### src/rtl/mem_burst_reader_if.sv
// Bus bundle for mem_burst_reader: job request/status, memory read port and
// the output stream. master = the reader, slave = memory/core/job source.
interface mem_burst_reader_if;
   logic        start;
   logic [15:0] base_addr;
   logic [15:0] count;
   logic        busy;
   logic        done;
   logic        mem_read;
   logic        mem_write;
   logic [15:0] mem_address;
   logic [15:0] mem_data_in;
   logic        out_valid;
   logic [15:0] out_data;
   logic        out_ready;
   logic        out_last;

   modport master (
      input  start, base_addr, count, mem_data_in, out_ready,
      output busy, done, mem_read, mem_write, mem_address,
             out_valid, out_data, out_last
   );

   modport slave (
      output start, base_addr, count, mem_data_in, out_ready,
      input  busy, done, mem_read, mem_write, mem_address,
             out_valid, out_data, out_last
   );
endinterface

### src/rtl/mem_burst_reader.sv
// mem_burst_reader: fetches count consecutive words starting at base_addr
// and streams them through a FIFO_DEPTH-word buffer to a valid/ready sink.
// Optional feature: define MEM_BURST_READER_LAST_EN to drive out_last on the
// final word of each job; otherwise out_last is tied low.
module mem_burst_reader #(
   parameter int FIFO_DEPTH = 4
) (
   input  logic                clk,
   input  logic                rst_n,
   mem_burst_reader_if.master  bus
);

   localparam int          AW      = $clog2(FIFO_DEPTH);
   localparam logic [AW:0] DEPTH_C = (AW+1)'(FIFO_DEPTH);

   typedef enum logic [1:0] {IDLE, FETCH, DRAIN, DONE} state_t;

   state_t      state;
   logic        busy_q;
   logic        done_q;
   logic [15:0] addr_q;
   logic [15:0] remaining;

   logic [FIFO_DEPTH-1:0][15:0] fifo_mem;
   logic [AW-1:0]               wr_ptr;
   logic [AW-1:0]               rd_ptr;
   logic [AW:0]                 fifo_cnt;
   logic                        fifo_full;
   logic                        push;
   logic                        pop;
   logic                        rd_en;

   // Fullness is judged on the registered count only, so a pop in the same
   // cycle never frees a slot for a push.
   assign fifo_full = (fifo_cnt == DEPTH_C);
   assign rd_en     = (state == FETCH) && (remaining != 16'd0) && !fifo_full;
   assign push      = rd_en;
   assign pop       = bus.out_valid && bus.out_ready;

   assign bus.busy        = busy_q;
   assign bus.done        = done_q;
   assign bus.mem_read    = rd_en;
   assign bus.mem_write   = 1'b0;
   assign bus.mem_address = addr_q;
   assign bus.out_valid   = (fifo_cnt != '0);
   assign bus.out_data    = fifo_mem[rd_ptr];

   // Stream buffer: memory data is captured on the edge that ends a read cycle.
   always_ff @(posedge clk or negedge rst_n) begin
      if (!rst_n) begin
         fifo_mem <= '0;
         wr_ptr   <= '0;
         rd_ptr   <= '0;
         fifo_cnt <= '0;
      end else begin
         if (push) begin
            fifo_mem[wr_ptr] <= bus.mem_data_in;
            wr_ptr           <= wr_ptr + 1'b1;
         end
         if (pop)
            rd_ptr <= rd_ptr + 1'b1;
         case ({push, pop})
            2'b10:   fifo_cnt <= fifo_cnt + 1'b1;
            2'b01:   fifo_cnt <= fifo_cnt - 1'b1;
            default: fifo_cnt <= fifo_cnt;
         endcase
      end
   end

   // Job sequencer: IDLE -> FETCH -> DRAIN -> DONE, with busy/done registered.
   always_ff @(posedge clk or negedge rst_n) begin
      if (!rst_n) begin
         state     <= IDLE;
         busy_q    <= 1'b0;
         done_q    <= 1'b0;
         addr_q    <= '0;
         remaining <= '0;
      end else begin
         done_q <= 1'b0;
         case (state)
            IDLE: begin
               if (bus.start) begin
                  addr_q    <= bus.base_addr;
                  remaining <= bus.count;
                  if (bus.count == 16'd0) begin
                     state  <= DONE;
                     done_q <= 1'b1;
                  end else begin
                     state  <= FETCH;
                     busy_q <= 1'b1;
                  end
               end
            end
            FETCH: begin
               if (push) begin
                  addr_q    <= addr_q + 16'd1;   // wraps FFFF -> 0000
                  remaining <= remaining - 16'd1;
                  if (remaining == 16'd1)
                     state <= DRAIN;
               end
            end
            DRAIN: begin
               // Finish on the edge that pops the final buffered word.
               if ((fifo_cnt == '0) || (pop && fifo_cnt == (AW+1)'(1))) begin
                  state  <= DONE;
                  busy_q <= 1'b0;
                  done_q <= 1'b1;
               end
            end
            default: begin
               state <= IDLE;
            end
         endcase
      end
   end

`ifdef MEM_BURST_READER_LAST_EN
   logic [15:0] pop_left;

   // Words still to be handed to the core; the head is last when one remains.
   always_ff @(posedge clk or negedge rst_n) begin
      if (!rst_n)
         pop_left <= '0;
      else if (state == IDLE && bus.start)
         pop_left <= bus.count;
      else if (pop)
         pop_left <= pop_left - 16'd1;
   end

   assign bus.out_last = bus.out_valid && (pop_left == 16'd1);
`else
   assign bus.out_last = 1'b0;
`endif

endmodule

### src/flat_wrapper.sv
// flat-port wrapper written by rule: the top's interface ports become plain ports
module mem_burst_reader_flat 
#(
   parameter int FIFO_DEPTH = 4
)
  (clk, rst_n, bus_start, bus_base_addr, bus_count, bus_mem_data_in, bus_out_ready, bus_busy, bus_done, bus_mem_read, bus_mem_write, bus_mem_address, bus_out_valid, bus_out_data, bus_out_last);
  mem_burst_reader_if bus_i ();
  input  logic clk;
  input  logic rst_n;
  input wire logic [$bits(bus_i.start)-1:0] bus_start;
  input wire logic [$bits(bus_i.base_addr)-1:0] bus_base_addr;
  input wire logic [$bits(bus_i.count)-1:0] bus_count;
  input wire logic [$bits(bus_i.mem_data_in)-1:0] bus_mem_data_in;
  input wire logic [$bits(bus_i.out_ready)-1:0] bus_out_ready;
  output wire logic [$bits(bus_i.busy)-1:0] bus_busy;
  output wire logic [$bits(bus_i.done)-1:0] bus_done;
  output wire logic [$bits(bus_i.mem_read)-1:0] bus_mem_read;
  output wire logic [$bits(bus_i.mem_write)-1:0] bus_mem_write;
  output wire logic [$bits(bus_i.mem_address)-1:0] bus_mem_address;
  output wire logic [$bits(bus_i.out_valid)-1:0] bus_out_valid;
  output wire logic [$bits(bus_i.out_data)-1:0] bus_out_data;
  output wire logic [$bits(bus_i.out_last)-1:0] bus_out_last;
  assign bus_i.start = bus_start;
  assign bus_i.base_addr = bus_base_addr;
  assign bus_i.count = bus_count;
  assign bus_i.mem_data_in = bus_mem_data_in;
  assign bus_i.out_ready = bus_out_ready;
  assign bus_busy = bus_i.busy;
  assign bus_done = bus_i.done;
  assign bus_mem_read = bus_i.mem_read;
  assign bus_mem_write = bus_i.mem_write;
  assign bus_mem_address = bus_i.mem_address;
  assign bus_out_valid = bus_i.out_valid;
  assign bus_out_data = bus_i.out_data;
  assign bus_out_last = bus_i.out_last;
  mem_burst_reader #(.FIFO_DEPTH(FIFO_DEPTH)) u_core (.clk(clk), .rst_n(rst_n), .bus(bus_i));
endmodule
### config.mk
export PLATFORM = ihp-sg13g2
export DESIGN_NAME = mem_burst_reader_flat
export DESIGN_NICKNAME = d
export VERILOG_FILES = /design/src/rtl/mem_burst_reader_if.sv /design/src/rtl/mem_burst_reader.sv /design/src/flat_wrapper.sv
export SDC_FILE = /design/constraint.sdc
export NUM_CORES = 1
export LEC_CHECK = 0
export BUFFER_PORTS_ARGS = -buffer_cell sg13g2_buf_2
export CORE_MARGIN = 20
export CORE_UTILIZATION = 55
export DETAILED_ROUTE_END_ITERATION = 6
export PLACE_DENSITY = 0.89
export SLEW_MARGIN = 15
export SYNTH_ARGS = -nofsm -noshare
export SYNTH_HDL_FRONTEND = slang
export SYNTH_SLANG_ARGS = --single-unit
### constraint.sdc
create_clock -name clk -period 2.68 [get_ports clk]
set_input_delay 0.536 -clock clk [delete_from_list [all_inputs] [get_ports clk]]
set_output_delay 0.536 -clock clk [all_outputs]
set_load 0.02 [all_outputs]
**After elaboration in Yosys (flattened, before gate mapping)**

Cells that the tools add are included.

- Flip-flop bits (word level): 107
- Bits of input ports: 52
- Output and inout port bits: 38

- Add/sub/neg operators: 6
- Order comparisons: 3
- Eq/ne operators: 12
- Mux-type cells: 26
- Reduce and logical (&&, ||, !) cells: 18

Operators with widths:

| kind | count |
|---|---|
| $mux W16 | 6 |
| $bwmux W64 | 1 |
| $pmux W16 S2 | 2 |
| $bmux W16 S2 | 1 |
| $demux W16 S2 | 1 |
| $add A16 B1 Y16 const B | 1 |
| $eq A16 B1 Y1 const B | 1 |
| $logic_not A16 Y1 | 1 |
| $reduce_bool A16 Y1 | 1 |
| $sub A16 B1 Y16 const B | 1 |
| $mux W2 | 5 |
| $reduce_and A4 Y1 | 2 |
| $lt A2 B3 Y1 const B | 2 |
| $mux W1 | 6 |
| $ne A2 B2 Y1 const B | 3 |
| $pmux W2 S3 | 1 |
| $pmux W3 S2 | 1 |
| $reduce_bool A2 Y1 | 3 |
| $logic_and A1 B1 Y1 | 5 |
| $add A2 B1 Y2 const B | 2 |
| $eq A2 B1 Y1 const B | 2 |
| $eq A2 B2 Y1 const B | 2 |
| $ne A2 B1 Y1 const B | 2 |
| $pmux W1 S2 | 2 |
| 11 further kinds | 11 |

**Depth between registers and ports, before layout**

Gate-level depths: netlist (run 1).

- Depth after elaboration: 6
- Depth in mapped cells: 10

**Least setup slack after synthesis (run 1)**

No wires, ideal clock.

- Path kind: register -> output
- From: register u_core.rd_ptr[0]
- To: output bus_out_data[10]
- Arrival time: 1.181 ns
- Data required time: 2.144 ns
- Setup slack: 0.963 ns
- Stages on the path, launching flop included: 4
- Buffers on the path: 2
- Cell sequence: dfrbpq_1 -> buf_1 -> buf_1 -> mux4_1

- Word-level cells in the longest chain between the ends: 2

RTL lines:

| element | RTL line | RTL |
|---|---|---|
| start: declaration | mem_burst_reader.sv:26 | `logic [AW-1:0] rd_ptr;` |
| start signal: assignment | mem_burst_reader.sv:61 | `rd_ptr <= rd_ptr + 1'b1;` |
| $bmux W16 S2 | mem_burst_reader.sv:46 | `assign bus.out_data = fifo_mem[rd_ptr];` |
| $mux W16 (implied by the code) | mem_burst_reader.sv:46 |  |
| end: declaration | flat_wrapper.sv:21 | `output wire logic [$bits(bus_i.out_data)-1:0] bus_out_data;` |

Every way passes these cells. The select of a mux whose other input is x is not followed.

**Final worst setup path (run 1)**

- From: register u_core.remaining[0]
- To: output bus_mem_read

- Word-level cells in the longest chain between the ends: 3

RTL lines:

| element | RTL line | RTL |
|---|---|---|
| start: declaration | mem_burst_reader.sv:22 | `logic [15:0] remaining;` |
| start signal: assignment | mem_burst_reader.sv:84 | `remaining <= bus.count;` |
| start signal: assignment | mem_burst_reader.sv:97 | `remaining <= remaining - 16'd1;` |
| $reduce_bool A16 Y1 | mem_burst_reader.sv:36 | `assign rd_en = (state == FETCH) && (remaining != 16'd0) && !fifo_full;` |
| $logic_and A1 B1 Y1 (2 in a row) | mem_burst_reader.sv:36 |  |
| end: declaration | flat_wrapper.sv:17 | `output wire logic [$bits(bus_i.mem_read)-1:0] bus_mem_read;` |

Every way passes these cells.

==> results of run 1 <==
## state kept, by name, summed over array words and instances (netlist names)
signal,count
u_core.bus.busy,1
u_core.bus.done,1
u_core.bus.mem_address,16
u_core.fifo_cnt,3
u_core.fifo_mem,64
u_core.rd_ptr,2
u_core.remaining,16
u_core.state,2
u_core.wr_ptr,2
## routing by layer
layer / GRT usage / vias to the layer above / wire length [µm]
Metal5: 0 / - / 25
Metal1: - / 2113 / -
Metal4: 0.000442 / 2 / 606
Metal2: 0.211 / 2056 / 9820
Metal3: 0.134 / 132 / 8810
## cell usage in the layout, fill, tap and decap left out, types with 9 or more instances in the layout
| cell type | n |
|---|---|
| a21oi_1 | 32 |
| buf_1 | 47 |
| buf_2 | 87 |
| buf_8 | 16 |
| dfrbpq_1 | 107 |
| inv_1 | 28 |
| mux2_1 | 67 |
| mux4_1 | 16 |
| nand2_1 | 21 |
| nand2b_1 | 14 |
| nand3_1 | 12 |
| nand4_1 | 11 |
| nor2_1 | 24 |
| nor3_1 | 16 |
| nor4_1 | 9 |
| o21ai_1 | 43 |
## worst max-delay path by stage
stage | end | cells after the start | slack [ns] | startpoint
6_report | bus_mem_read | 6 | 0.43 | u_core.remaining[0]
5_1_grt | bus_mem_read | 6 | 0.31 | u_core.remaining[0]
4_1_cts | bus_mem_read | 6 | 0.46 | u_core.remaining[0]
3_5_place_dp | u_core.bus.mem_address[6] | 8 | 0.70 | bus_start
3_3_place_gp | u_core.bus.mem_address[6] | 8 | 0.83 | bus_start
2_1_floorplan | bus_out_data[10] | 3 | 0.96 | u_core.rd_ptr[0]
## cell families (layout without fill, tap and decap cells)
kind of cell / Yosys count / in the layout / synth area share
and+or+nand+nor: 140 / 140 / 0.132
other: 1 / 2 / 0.000718
xor gates and xnor gates: 4 / 4 / 0.00574
buffers and inverters: 61 / 180 / 0.0700
muxes: 83 / 83 / 0.181
AOI/OAI and AO/OA: 95 / 95 / 0.0926
DFF: 107 / 107 / 0.519
## synthesized netlist by cell type (4+ instances only)
library cell / n
a22oi_1: 6
mux2_1: 67
nor4_1: 9
or2_1: 4
and2_1: 6
nor3_1: 16
a21o_1: 7
or4_1: 6
buf_2: 4
buf_1: 21
dfrbpq_1: 107
nand2_1: 21
and4_1: 4
buf_16: 5
a21oi_1: 32
a221oi_1: 7
nand3_1: 12
mux4_1: 16
nand4_1: 11
nor2_1: 24
inv_1: 23
nand2b_1: 14
o21ai_1: 43
buf_8: 6
## stage by stage
step | utilization | hold WS (ns)
3_5_place_dp | 0.596 | 0.284
5_1_grt | 0.619 | 0.309
6_report | 0.619 | 0.293
3_3_place_gp | 0.596 | 0.277
4_1_cts | 0.619 | 0.295
2_1_floorplan | - | 0.280
## final cells by class
class | instances | area (µm²)
timing repair buffer | 134 | 1130
multi-input combinational | 322 | 4150
clock buffer | 17 | 392
tie | 2 | 14.5
fill | 817 | 6810
clock inverter | 5 | 27.2
inverter | 24 | 136
sequential | 107 | 5240
## power groups by stage
stage	Sequential (mW)	Clock, mW	Combinational (mW)
2_1_floorplan	3.56	0	1.88
3_3_place_gp	3.63	0	2.31
3_5_place_dp	3.68	0	2.38
4_1_cts	3.66	0.851	2.40
5_1_grt	3.72	0.900	2.58
6_report	3.66	0.838	2.39
## worst max-delay path: stages (launching register included)
cell and delay (ns):
dfrbpq_1 0.25, nor4_2 0.38, nand4_1 0.29, nand2_2 0.14, inv_4 0.07, buf_1 0.11, buf_2 0.12
==> run_summary.xml, run 1 <==
<?xml version="1.0" encoding="UTF-8"?>
<metrics>
  <group name="run_status">
    <metric name="status" unit="">finished, violations left</metric>
    <metric name="violations" unit="">fanout limit</metric>
  </group>
  <group name="synth">
    <metric name="synth-main-ff-cell" unit="">dfrbpq_1</metric>
    <metric name="syn-instance-count" unit="">491</metric>
    <metric name="netlist_area" unit="µm²">10100</metric>
    <metric name="ys_ff_latch" unit="">107</metric>
    <metric name="synth.area.top_cells" unit="">dfrbpq_1 (52%), mux2_1 (12%), mux4_1 (6.0%), o21ai_1 (3.9%), a21oi_1 (2.9%)</metric>
    <metric name="syn_avg_cell_area" unit="µm²">20.6</metric>
    <metric name="synth.yosys.warnings" unit="">1</metric>
    <metric name="number_of_distinct_standard_cells_referenced_by_the_synthesized_netlist" unit="">36</metric>
    <metric name="seq_area_frac_synth" unit="">0.519</metric>
    <metric name="synth_top_area_frac" unit="">0.519</metric>
    <metric name="post-synth-top-area-cell" unit="">dfrbpq_1</metric>
  </group>
  <group name="clock_tree">
    <metric name="cts_post_setup_buffers_inserted" unit="">0</metric>
    <metric name="h_tree_levels" unit="">4</metric>
    <metric name="insertion_delay_to_the_later_sink_of_the_worst_skew_pair" unit="ns">0.34</metric>
    <metric name="tritoncts_clock_tree" unit="">done</metric>
    <metric name="postCtsHoldBufs" unit="">0</metric>
    <metric name="cts_root_buf" unit="">buf_4</metric>
    <metric name="clk_pin_slew_worst_paths" unit="ns">0.04</metric>
    <metric name="cts_max_path_buffers" unit="">2</metric>
    <metric name="post_cts_resized" unit="">0</metric>
    <metric name="numCtsBuffers" unit="">17</metric>
    <metric name="clkSinkCount" unit="">107</metric>
  </group>
  <group name="critical_path">
    <metric name="r2r_end" unit="">u_core.fifo_mem[46]</metric>
    <metric name="rr_startpoint" unit="">u_core.remaining[0]</metric>
    <metric name="timing.critical_path.arrival" unit="ns">1.71</metric>
    <metric name="worst_setup_path_start_kind" unit="">register</metric>
    <metric name="cp-end-kind" unit="">primary output</metric>
    <metric name="required" unit="ns">2.14</metric>
    <metric name="rrSetupSlack" unit="ns">0.75</metric>
    <metric name="worst-path-max-fanout" unit="">8</metric>
    <metric name="rr_worst_depth" unit="">7</metric>
    <metric name="crit_type" unit="">register to primary output</metric>
  </group>
  <group name="grt">
    <metric name="gr_ovfl_total" unit="">0</metric>
    <metric name="maximum_number_of_pins_on_one_net_before_global_route_repair" unit="">17</metric>
    <metric name="global_route_wire_length_before_repair" unit="µm">30000</metric>
    <metric name="antenna_found_initial" unit="">0</metric>
    <metric name="first_global_vias" unit="">4434</metric>
    <metric name="groute.usage.overall" unit="">0.0841</metric>
  </group>
  <group name="pwr">
    <metric name="power.total" unit="mW">6.90</metric>
    <metric name="power_leakage" unit="nW">511</metric>
    <metric name="sequentialPowerShare" unit="">0.531</metric>
    <metric name="share_clk_of_total_power" unit="">0.121</metric>
    <metric name="power_per_cell_area" unit="nW/µm²">622</metric>
    <metric name="switchingPower" unit="mW">2.01</metric>
    <metric name="p_int" unit="mW">4.88</metric>
    <metric name="sw_frac_of_total" unit="">0.292</metric>
    <metric name="power.share.combinational" unit="">0.347</metric>
    <metric name="peak_supply_drop" unit="mV">9.70</metric>
  </group>
  <group name="placed_design">
    <metric name="place_worst_setup_slack" unit="ns">0.705</metric>
    <metric name="hpwl" unit="µm">15000</metric>
    <metric name="placement.cell_area" unit="µm²">10700</metric>
    <metric name="placement.io_buffers" unit="">87</metric>
    <metric name="placed_cells_incl_taps" unit="">589</metric>
    <metric name="place_congestion" unit="">0.569</metric>
  </group>
  <group name="min_path">
    <metric name="holdCritPathClass" unit="">register to register</metric>
    <metric name="timing.hold.worst.start" unit="">u_core.bus.busy</metric>
    <metric name="hold-path-cell-count" unit="">2</metric>
    <metric name="hold-path-endpoint" unit="">u_core.bus.busy</metric>
  </group>
  <group name="final_layout">
    <metric name="area_growth" unit="%">9.75</metric>
    <metric name="final_area" unit="µm²">11100</metric>
    <metric name="drive_gt1_frac" unit="">0.180</metric>
    <metric name="insertedDiodeCount" unit="">0</metric>
    <metric name="design.final.nets" unit="">660</metric>
    <metric name="finish.cell_count_without_fillers" unit="">611</metric>
  </group>
  <group name="die">
    <metric name="n_tap_cell" unit="">0</metric>
    <metric name="die_w" unit="µm">176</metric>
    <metric name="std_cell_rows" unit="">35</metric>
    <metric name="chipHeight" unit="µm">176</metric>
    <metric name="start_util" unit="">0.564</metric>
    <metric name="io_pins" unit="">90</metric>
    <metric name="floorplan.die_area" unit="µm²">30800</metric>
    <metric name="fp.coreArea" unit="µm²">17900</metric>
  </group>
  <group name="timing">
    <metric name="fin_ws" unit="ns">0.435</metric>
    <metric name="timing.max_slew.rel_slack" unit="">0.824</metric>
    <metric name="final.period_utilization" unit="">0.838</metric>
    <metric name="rsz0062_at_grt" unit="">no</metric>
    <metric name="clock.fmax" unit="GHz">0.445</metric>
    <metric name="drv_fanout" unit="">1</metric>
    <metric name="finalHoldViolations" unit="">0</metric>
    <metric name="worst_setup_skew_after_layout" unit="ns">0.0106</metric>
    <metric name="finalSetupViolCount" unit="">0</metric>
    <metric name="timing_max_transition_violations_final" unit="">0</metric>
    <metric name="timing.setup.tns" unit="ns">0</metric>
    <metric name="worst_pin_slew" unit="ns">0.441</metric>
    <metric name="timing.final.crit_period" unit="ns">2.25</metric>
  </group>
  <group name="run">
    <metric name="drv.max_cap_violation_count" unit="">0</metric>
  </group>
  <group name="detailed_routing">
    <metric name="avgRoutedWirePerCell" unit="µm">31.5</metric>
    <metric name="route.detailed.vias_per_inst" unit="">7.04</metric>
    <metric name="first_pass_iters" unit="">4</metric>
    <metric name="totalWireLength" unit="µm">19300</metric>
    <metric name="via_count" unit="">4303</metric>
    <metric name="drt_iter0_drc" unit="">261</metric>
    <metric name="drt_drc_violations_left" unit="">0</metric>
    <metric name="route.antenna.remaining_nets" unit="">0</metric>
  </group>
</metrics>
Note: power is estimated with default switching activity, not from simulation.
==> run 2: changes to the inputs <==
--- a/config.mk
+++ b/config.mk
@@ -5,6 +5,7 @@
 export SDC_FILE = /design/constraint.sdc
 export NUM_CORES = 1
 export LEC_CHECK = 0
+export ABC_AREA = 1
 export BUFFER_PORTS_ARGS = -buffer_cell sg13g2_buf_2
 export CORE_MARGIN = 20
 export CORE_UTILIZATION = 55
==> constraint.sdc (replaced) <==
create_clock -name clk -period 2.1 [get_ports clk]
set_input_delay 0.42 -clock clk [delete_from_list [all_inputs] [get_ports clk]]
set_output_delay 0.42 -clock clk [all_outputs]
set_load 0.02 [all_outputs]
==> run 2 against run 1 <==
The flow still finishes with violations (fanout limit). Clock power is 26% higher. Final area is 2.5% higher. Register-to-register slack lost 0.60 ns. Sequential power rose by 27%. Wire length increased by 4.3%. Synthesized cell count increased by 36%. Count of clock-buffer cells in the layout unchanged. First-iteration DRC count grew 41%. Power up 36%. Critical endpoint unchanged.
==> run_summary.xml, run 2 <==
<?xml version="1.0" encoding="UTF-8"?>
<metrics>
  <group name="clock_tree">
    <metric name="numCtsBuffers" unit="">17</metric>
    <metric name="cts_root_buf" unit="">buf_4</metric>
    <metric name="clkSinkCount" unit="">107</metric>
    <metric name="tritoncts_clock_tree" unit="">done</metric>
    <metric name="clk_pin_slew_worst_paths" unit="ns">0.04</metric>
    <metric name="insertion_delay_to_the_later_sink_of_the_worst_skew_pair" unit="ns">0.34</metric>
    <metric name="cts_max_path_buffers" unit="">2</metric>
    <metric name="h_tree_levels" unit="">4</metric>
  </group>
  <group name="grt">
    <metric name="global_route_wire_length_before_repair" unit="µm">32200</metric>
    <metric name="first_global_vias" unit="">5041</metric>
    <metric name="maximum_number_of_pins_on_one_net_before_global_route_repair" unit="">17</metric>
    <metric name="groute.usage.overall" unit="">0.0884</metric>
    <metric name="antenna_found_initial" unit="">0</metric>
    <metric name="gr_ovfl_total" unit="">0</metric>
  </group>
  <group name="pwr">
    <metric name="power.total" unit="mW">9.36</metric>
    <metric name="sequentialPowerShare" unit="">0.495</metric>
    <metric name="power_leakage" unit="nW">432</metric>
    <metric name="power_per_cell_area" unit="nW/µm²">824</metric>
    <metric name="switchingPower" unit="mW">3.27</metric>
    <metric name="share_clk_of_total_power" unit="">0.113</metric>
    <metric name="p_int" unit="mW">6.09</metric>
    <metric name="sw_frac_of_total" unit="">0.350</metric>
    <metric name="power.share.combinational" unit="">0.391</metric>
    <metric name="peak_supply_drop" unit="mV">12.3</metric>
  </group>
  <group name="final_layout">
    <metric name="insertedDiodeCount" unit="">0</metric>
    <metric name="final_area" unit="µm²">11400</metric>
    <metric name="drive_gt1_frac" unit="">0.156</metric>
    <metric name="mostFrequentLayoutCells" unit="">nand2_1 (138), o21ai_1 (119), dfrbpq_1 (107), buf_2 (94), inv_1 (77)</metric>
    <metric name="largest_register_ffs" unit="">64</metric>
    <metric name="ff_latch_area" unit="µm²">5240</metric>
    <metric name="area_growth" unit="%">14.5</metric>
    <metric name="layout_fillers" unit="">859</metric>
    <metric name="design.final.nets" unit="">865</metric>
    <metric name="layout.cells.most_common" unit="">nand2_1</metric>
    <metric name="postLayoutCoreUtil" unit="">0.661</metric>
    <metric name="multi_input_area" unit="µm²">3890</metric>
    <metric name="max_flop_register" unit="">u_core.fifo_mem</metric>
  </group>
  <group name="synth">
    <metric name="netlist_area" unit="µm²">9930</metric>
    <metric name="synth-main-ff-cell" unit="">dfrbpq_1</metric>
    <metric name="synthTopCellsByCount" unit="">nand2_1 (138), o21ai_1 (119), dfrbpq_1 (107)</metric>
    <metric name="synth.area.top_cells" unit="">dfrbpq_1 (53%), o21ai_1 (11%), nand2_1 (10%), a21oi_1 (5.4%), inv_1 (4.0%)</metric>
    <metric name="seq_area_frac_synth" unit="">0.528</metric>
    <metric name="synth.yosys.warnings" unit="">1</metric>
    <metric name="ys_ff_latch" unit="">107</metric>
    <metric name="post-synth-top-area-cell" unit="">dfrbpq_1</metric>
    <metric name="number_of_distinct_standard_cells_referenced_by_the_synthesized_netlist" unit="">30</metric>
    <metric name="synth_top_area_frac" unit="">0.528</metric>
    <metric name="syn_avg_cell_area" unit="µm²">14.8</metric>
    <metric name="syn-instance-count" unit="">669</metric>
    <metric name="yosysMostFrequentCell" unit="">nand2_1</metric>
  </group>
  <group name="detailed_routing">
    <metric name="first_pass_iters" unit="">5</metric>
    <metric name="via_count" unit="">5224</metric>
    <metric name="metal2Wirelength" unit="µm">10600</metric>
    <metric name="metal4_routed_wl" unit="µm">1210</metric>
    <metric name="totalWireLength" unit="µm">20100</metric>
    <metric name="drt_iter0_drc" unit="">369</metric>
    <metric name="route.detailed.vias_per_inst" unit="">6.40</metric>
    <metric name="route.antenna.remaining_nets" unit="">0</metric>
    <metric name="routed.top_layer" unit="">Metal5</metric>
    <metric name="drt_drc_violations_left" unit="">0</metric>
    <metric name="avgRoutedWirePerCell" unit="µm">24.6</metric>
    <metric name="dr_wl_metal3" unit="µm">8280</metric>
  </group>
  <group name="placed_design">
    <metric name="placement.io_buffers" unit="">87</metric>
    <metric name="place_worst_setup_slack" unit="ns">0.132</metric>
    <metric name="hpwl" unit="µm">15700</metric>
    <metric name="placement.cell_area" unit="µm²">10900</metric>
    <metric name="place_congestion" unit="">0.562</metric>
  </group>
  <group name="run_status">
    <metric name="status" unit="">finished, violations left</metric>
    <metric name="violations" unit="">fanout limit</metric>
  </group>
  <group name="critical_path">
    <metric name="critical_path_cell_by_cell" unit="">nor2_2 -&gt; nand2_1 -&gt; nor2_1 -&gt; inv_1 -&gt; nor2_2 -&gt; nor2_1 -&gt; or2_1 -&gt; nand2_2 -&gt; inv_1 -&gt; buf_2</metric>
    <metric name="critical-path-max-stage-delay" unit="ns">0.21</metric>
    <metric name="timing.critical_path.arrival" unit="ns">1.62</metric>
    <metric name="crit_type" unit="">register to primary output</metric>
    <metric name="worst_path_max_delay_cell" unit="">dfrbpq_1</metric>
    <metric name="cp-end-kind" unit="">primary output</metric>
    <metric name="worst-path-max-fanout" unit="">6</metric>
    <metric name="worst_setup_path_start_kind" unit="">register</metric>
    <metric name="required" unit="ns">1.68</metric>
  </group>
  <group name="timing">
    <metric name="worst_pin_slew" unit="ns">0.278</metric>
    <metric name="timing.final.crit_period" unit="ns">2.04</metric>
    <metric name="fin_ws" unit="ns">0.0633</metric>
    <metric name="timing.setup.tns" unit="ns">0</metric>
    <metric name="final.period_utilization" unit="">0.970</metric>
    <metric name="finalSetupViolCount" unit="">0</metric>
    <metric name="timing.max_slew.rel_slack" unit="">0.889</metric>
    <metric name="timing_max_transition_violations_final" unit="">0</metric>
    <metric name="clock.fmax" unit="GHz">0.491</metric>
    <metric name="finalHoldViolations" unit="">0</metric>
    <metric name="rsz0062_at_grt" unit="">yes</metric>
    <metric name="drv_fanout" unit="">1</metric>
    <metric name="worst_setup_skew_after_layout" unit="ns">0.00618</metric>
  </group>
  <group name="min_path">
    <metric name="holdCritPathClass" unit="">register to register</metric>
  </group>
  <group name="die">
    <metric name="floorplan.die_area" unit="µm²">30400</metric>
    <metric name="start_util" unit="">0.577</metric>
    <metric name="die_w" unit="µm">174</metric>
    <metric name="io_pins" unit="">90</metric>
    <metric name="fp.coreArea" unit="µm²">17200</metric>
    <metric name="n_tap_cell" unit="">0</metric>
    <metric name="std_cell_rows" unit="">34</metric>
    <metric name="chipHeight" unit="µm">174</metric>
  </group>
  <group name="run">
    <metric name="drv.max_cap_violation_count" unit="">0</metric>
  </group>
</metrics>
==> run 2: cell count changes after synthesis, moves of 9 or more <==
cell,change
a21oi_1,+27
a22oi_1,+21
buf_2,+15
inv_1,+50
mux2_1,-67
mux4_1,-16
nand2_1,+117
nor2_1,+12
nor3_1,-9
o21ai_1,+76
==> run 2: critical path: cells and delay by family (launching register included) <==
kind / cells / cell delay (ns)
buffers and inverters: 3 / 0.32
flip-flops: 1 / 0.21
AND/OR/NAND/NOR: 7 / 0.74
==> run 2: stage by stage <==
| stage | instances | hold WS (ns) |
|---|---|---|
| 3_5_place_dp | 787 | 0.278 |
| 6_report | 816 | 0.288 |
| 5_1_grt | 816 | 0.282 |
| 3_3_place_gp | 787 | 0.270 |
| 4_1_cts | 809 | 0.272 |
| 2_1_floorplan | 670 | 0.261 |
==> run 2: cells by family after synthesis <==
| logic type | count (synthesis) | synth area share |
|---|---|---|
| flops | 107 | 0.528 |
| xor+xnor | 8 | 0.0117 |
| simple gates | 225 | 0.179 |
| buf+inv | 117 | 0.0802 |
| other cells | 1 | 0.000731 |
| compound gates | 211 | 0.200 |
==> run 2: layout make-up <==
class / count / share of cell area
Clock inverter: 5 / 0.00239
Timing Repair Buffer: 166 / 0.122
Tie cell: 2 / 0.00128
Sequential cell: 107 / 0.461
Clock buffer: 17 / 0.0345
Inverter: 75 / 0.0364
Multi-Input combinational cell: 444 / 0.342
==> run 2: power by group through the flow <==
stage / clock network, mW / registers, mW / logic [mW]
final: 1.06 / 4.64 / 3.66
after global routing: 1.14 / 4.71 / 4.08
after CTS: 1.07 / 4.63 / 3.58
after detailed placement: 0 / 4.65 / 3.55
after global placement: 0 / 4.61 / 3.36
after floorplan: 0 / 4.60 / 2.45
==> run 2: timing repair <==
action	CTS	global route
hold buffers	0	0
endpoints found under the setup margin	0	29
setup buffers	0	7
resized for setup	0	4
==> run 2: final timing paths <==
kind                                startpoint                   to  slack, ns  cells after the start
max in group asynchronous                rst_n  u_core.remaining[0]       1.12                      4
setup reg to reg               u_core.state[0]  u_core.remaining[6]       0.15                     13
setup / recovery           u_core.remaining[0]         bus_mem_read       0.06                     10
hold / removal                 u_core.bus.busy      u_core.bus.busy       0.29                      2
min in group asynchronous                rst_n  u_core.fifo_mem[26]       0.43                      2
hold reg to reg                u_core.bus.busy      u_core.bus.busy       0.29                      2
==> run 2: routing by layer <==
metal	track usage	vias to the layer above
Metal1	-	2588
Metal2	0.239	2388
Metal3	0.127	244
Metal4	0.00118	4
Metal5	0	-
==> run 3: changes to the inputs <==
==> constraint.sdc (replaced) <==
create_clock -name clk -period 2.1 [get_ports clk]
set_input_delay 0.21 -clock clk [delete_from_list [all_inputs] [get_ports clk]]
set_output_delay 0.21 -clock clk [all_outputs]
set_load 0.02 [all_outputs]
==> run 3 against run 2 <==
The run still ends with fanout limit unresolved. Wire length increased by 1.2%. Combinational power is essentially flat. Sequential share of layout area increased by 0.16 points. Maximum frequency grew 6.3%. Count of clock-buffer cells in the layout stayed put. Worst hold slack worse by 0.20 ns. Critical path depth increased by 6. Register-to-register slack improved by 0.03 ns. Die area unchanged.
==> run_summary.xml, run 3 (same netlist as run 2, synthesis figures left out) <==
<?xml version="1.0" encoding="UTF-8"?>
<metrics>
  <group name="run_status">
    <metric name="status" unit="">finished, violations left</metric>
    <metric name="violations" unit="">fanout limit</metric>
  </group>
  <group name="final_layout">
    <metric name="postLayoutCoreUtil" unit="">0.658</metric>
    <metric name="ff_latch_area" unit="µm²">5240</metric>
    <metric name="area_growth" unit="%">14.1</metric>
    <metric name="mostFrequentLayoutCells" unit="">nand2_1 (138), o21ai_1 (119), dfrbpq_1 (107), buf_2 (95), inv_1 (78)</metric>
    <metric name="design.final.nets" unit="">862</metric>
    <metric name="layout.cells.most_common" unit="">nand2_1</metric>
    <metric name="drive_gt1_frac" unit="">0.153</metric>
    <metric name="max_flop_register" unit="">u_core.fifo_mem</metric>
    <metric name="insertedDiodeCount" unit="">0</metric>
    <metric name="multi_input_area" unit="µm²">3890</metric>
    <metric name="largest_register_ffs" unit="">64</metric>
    <metric name="layout_fillers" unit="">856</metric>
  </group>
  <group name="die">
    <metric name="std_cell_rows" unit="">34</metric>
    <metric name="io_pins" unit="">90</metric>
    <metric name="start_util" unit="">0.577</metric>
    <metric name="floorplan.die_area" unit="µm²">30400</metric>
    <metric name="die_w" unit="µm">174</metric>
    <metric name="n_tap_cell" unit="">0</metric>
    <metric name="fp.coreArea" unit="µm²">17200</metric>
    <metric name="chipHeight" unit="µm">174</metric>
  </group>
  <group name="grt">
    <metric name="grt_use_metal2" unit="">0.241</metric>
    <metric name="gr_ovfl_total" unit="">0</metric>
    <metric name="antenna_found_initial" unit="">0</metric>
    <metric name="groute.usage.overall" unit="">0.0905</metric>
    <metric name="gr-usage-metal3" unit="">0.132</metric>
    <metric name="use_metal4" unit="">0.00206</metric>
    <metric name="first_global_vias" unit="">5075</metric>
    <metric name="global_route_wire_length_before_repair" unit="µm">32500</metric>
    <metric name="grt-busiest-layer" unit="">Metal2</metric>
    <metric name="maximum_number_of_pins_on_one_net_before_global_route_repair" unit="">17</metric>
  </group>
  <group name="clock_tree">
    <metric name="h_tree_levels" unit="">4</metric>
    <metric name="postCtsHoldBufs" unit="">0</metric>
    <metric name="numCtsBuffers" unit="">17</metric>
    <metric name="insertion_delay_to_the_later_sink_of_the_worst_skew_pair" unit="ns">0.34</metric>
    <metric name="clkSinkCount" unit="">107</metric>
    <metric name="cts_max_path_buffers" unit="">2</metric>
    <metric name="tritoncts_clock_tree" unit="">done</metric>
    <metric name="clk_pin_slew_worst_paths" unit="ns">0.04</metric>
    <metric name="cts_root_buf" unit="">buf_4</metric>
  </group>
  <group name="placed_design">
    <metric name="place_congestion" unit="">0.559</metric>
    <metric name="placement.io_buffers" unit="">87</metric>
    <metric name="place_worst_setup_slack" unit="ns">0.0711</metric>
    <metric name="hpwl" unit="µm">16100</metric>
  </group>
  <group name="detailed_routing">
    <metric name="drt_drc_violations_left" unit="">0</metric>
    <metric name="via_count" unit="">5139</metric>
    <metric name="totalWireLength" unit="µm">20300</metric>
    <metric name="first_pass_iters" unit="">4</metric>
    <metric name="route.antenna.remaining_nets" unit="">0</metric>
    <metric name="route.detailed.vias_per_inst" unit="">6.32</metric>
    <metric name="avgRoutedWirePerCell" unit="µm">25.0</metric>
    <metric name="drt_iter0_drc" unit="">314</metric>
  </group>
  <group name="timing">
    <metric name="timing.final.crit_period" unit="ns">1.92</metric>
    <metric name="rsz0062_at_grt" unit="">no</metric>
    <metric name="timing.max_slew.rel_slack" unit="">0.871</metric>
    <metric name="final.period_utilization" unit="">0.912</metric>
    <metric name="worst_setup_skew_after_layout" unit="ns">0.00714</metric>
    <metric name="fin_ws" unit="ns">0.185</metric>
    <metric name="finalHoldViolations" unit="">0</metric>
    <metric name="worst_pin_slew" unit="ns">0.324</metric>
    <metric name="clock.fmax" unit="GHz">0.522</metric>
    <metric name="timing_max_transition_violations_final" unit="">0</metric>
    <metric name="timing.setup.tns" unit="ns">0</metric>
    <metric name="drv_fanout" unit="">1</metric>
    <metric name="finalSetupViolCount" unit="">0</metric>
  </group>
  <group name="min_path">
    <metric name="holdCritPathClass" unit="">input port to register</metric>
  </group>
  <group name="pwr">
    <metric name="power_per_cell_area" unit="nW/µm²">827</metric>
    <metric name="peak_supply_drop" unit="mV">12.1</metric>
    <metric name="power_leakage" unit="nW">435</metric>
  </group>
  <group name="critical_path">
    <metric name="crit_type" unit="">register to register</metric>
    <metric name="worst-path-max-fanout" unit="">8</metric>
    <metric name="worst_setup_path_start_kind" unit="">register</metric>
    <metric name="required" unit="ns">2.31</metric>
    <metric name="timing.critical_path.arrival" unit="ns">2.12</metric>
    <metric name="cp-end-kind" unit="">register</metric>
  </group>
  <group name="run">
    <metric name="drv.max_cap_violation_count" unit="">0</metric>
  </group>
</metrics>
run 3: where the power goes:
group	switching (mW)	internal, mW	total (mW)
Combinational	2.39	1.29	3.67
Sequential	0.428	4.22	4.65
Clock	0.474	0.582	1.06
run 3: area by class of cell:
class                      instances  area share
timing repair buffer             163       0.120
inverter                          75      0.0363
multi-input combinational        444       0.343
sequential                       107       0.463
clock buffer                      17      0.0346
clock inverter                     5     0.00240
tie                                2     0.00128
run 3: what timing repair did:
item	CTS	global route
resized for setup	0	2
endpoints found under the setup margin	0	24
setup buffers	0	7
run 3: through the flow:
step | hold slack (ns) | instances | total power, mW | area, µm²
finish | 0.0866 | 813 | 9.37 | 11300
global route | 0.0762 | 813 | 9.92 | 11300
CTS | 0.0678 | 806 | 9.30 | 11300
detailed placement | 0.278 | 784 | 8.23 | 10900
global placement | 0.273 | 783 | 7.97 | 10800
floorplan | 0.261 | 670 | 7.05 | 9940
run 3: path summary, 6_finish.rpt:
check	from	to	slack, ns	cells past startpoint
min in group asynchronous	rst_n	u_core.fifo_mem[23]	0.10	1
setup reg to reg	u_core.remaining[0]	u_core.remaining[6]	0.18	16
hold reg to reg	u_core.bus.busy	u_core.bus.busy	0.29	2
max in group asynchronous	rst_n	u_core.state[1]	1.37	4
hold / removal	bus_start	u_core.remaining[15]	0.09	3
setup / recovery	u_core.remaining[0]	u_core.remaining[6]	0.18	16
run 3: worst max-delay path, stage by stage, from the launching register on:
cell and delay [ns]:
dfrbpq_1 0.21, nor2_1 0.08, nand2_1 0.05, nor2_1 0.04, inv_1 0.07, nor2_2 0.08, nor2_1 0.14, or2_1 0.14
nand2_2 0.10, nand2_1 0.07, nand2_1 0.10, nor2_2 0.13, buf_2 0.14, buf_1 0.11, buf_1 0.17, nand3_1 0.11
o21ai_1 0.05
run 3: layer usage:
layer | routed length (µm) | up-vias
Metal5 | 10 | -
Metal4 | 1050 | 4
Metal3 | 8410 | 201
Metal2 | 10900 | 2354
Metal1 | - | 2580
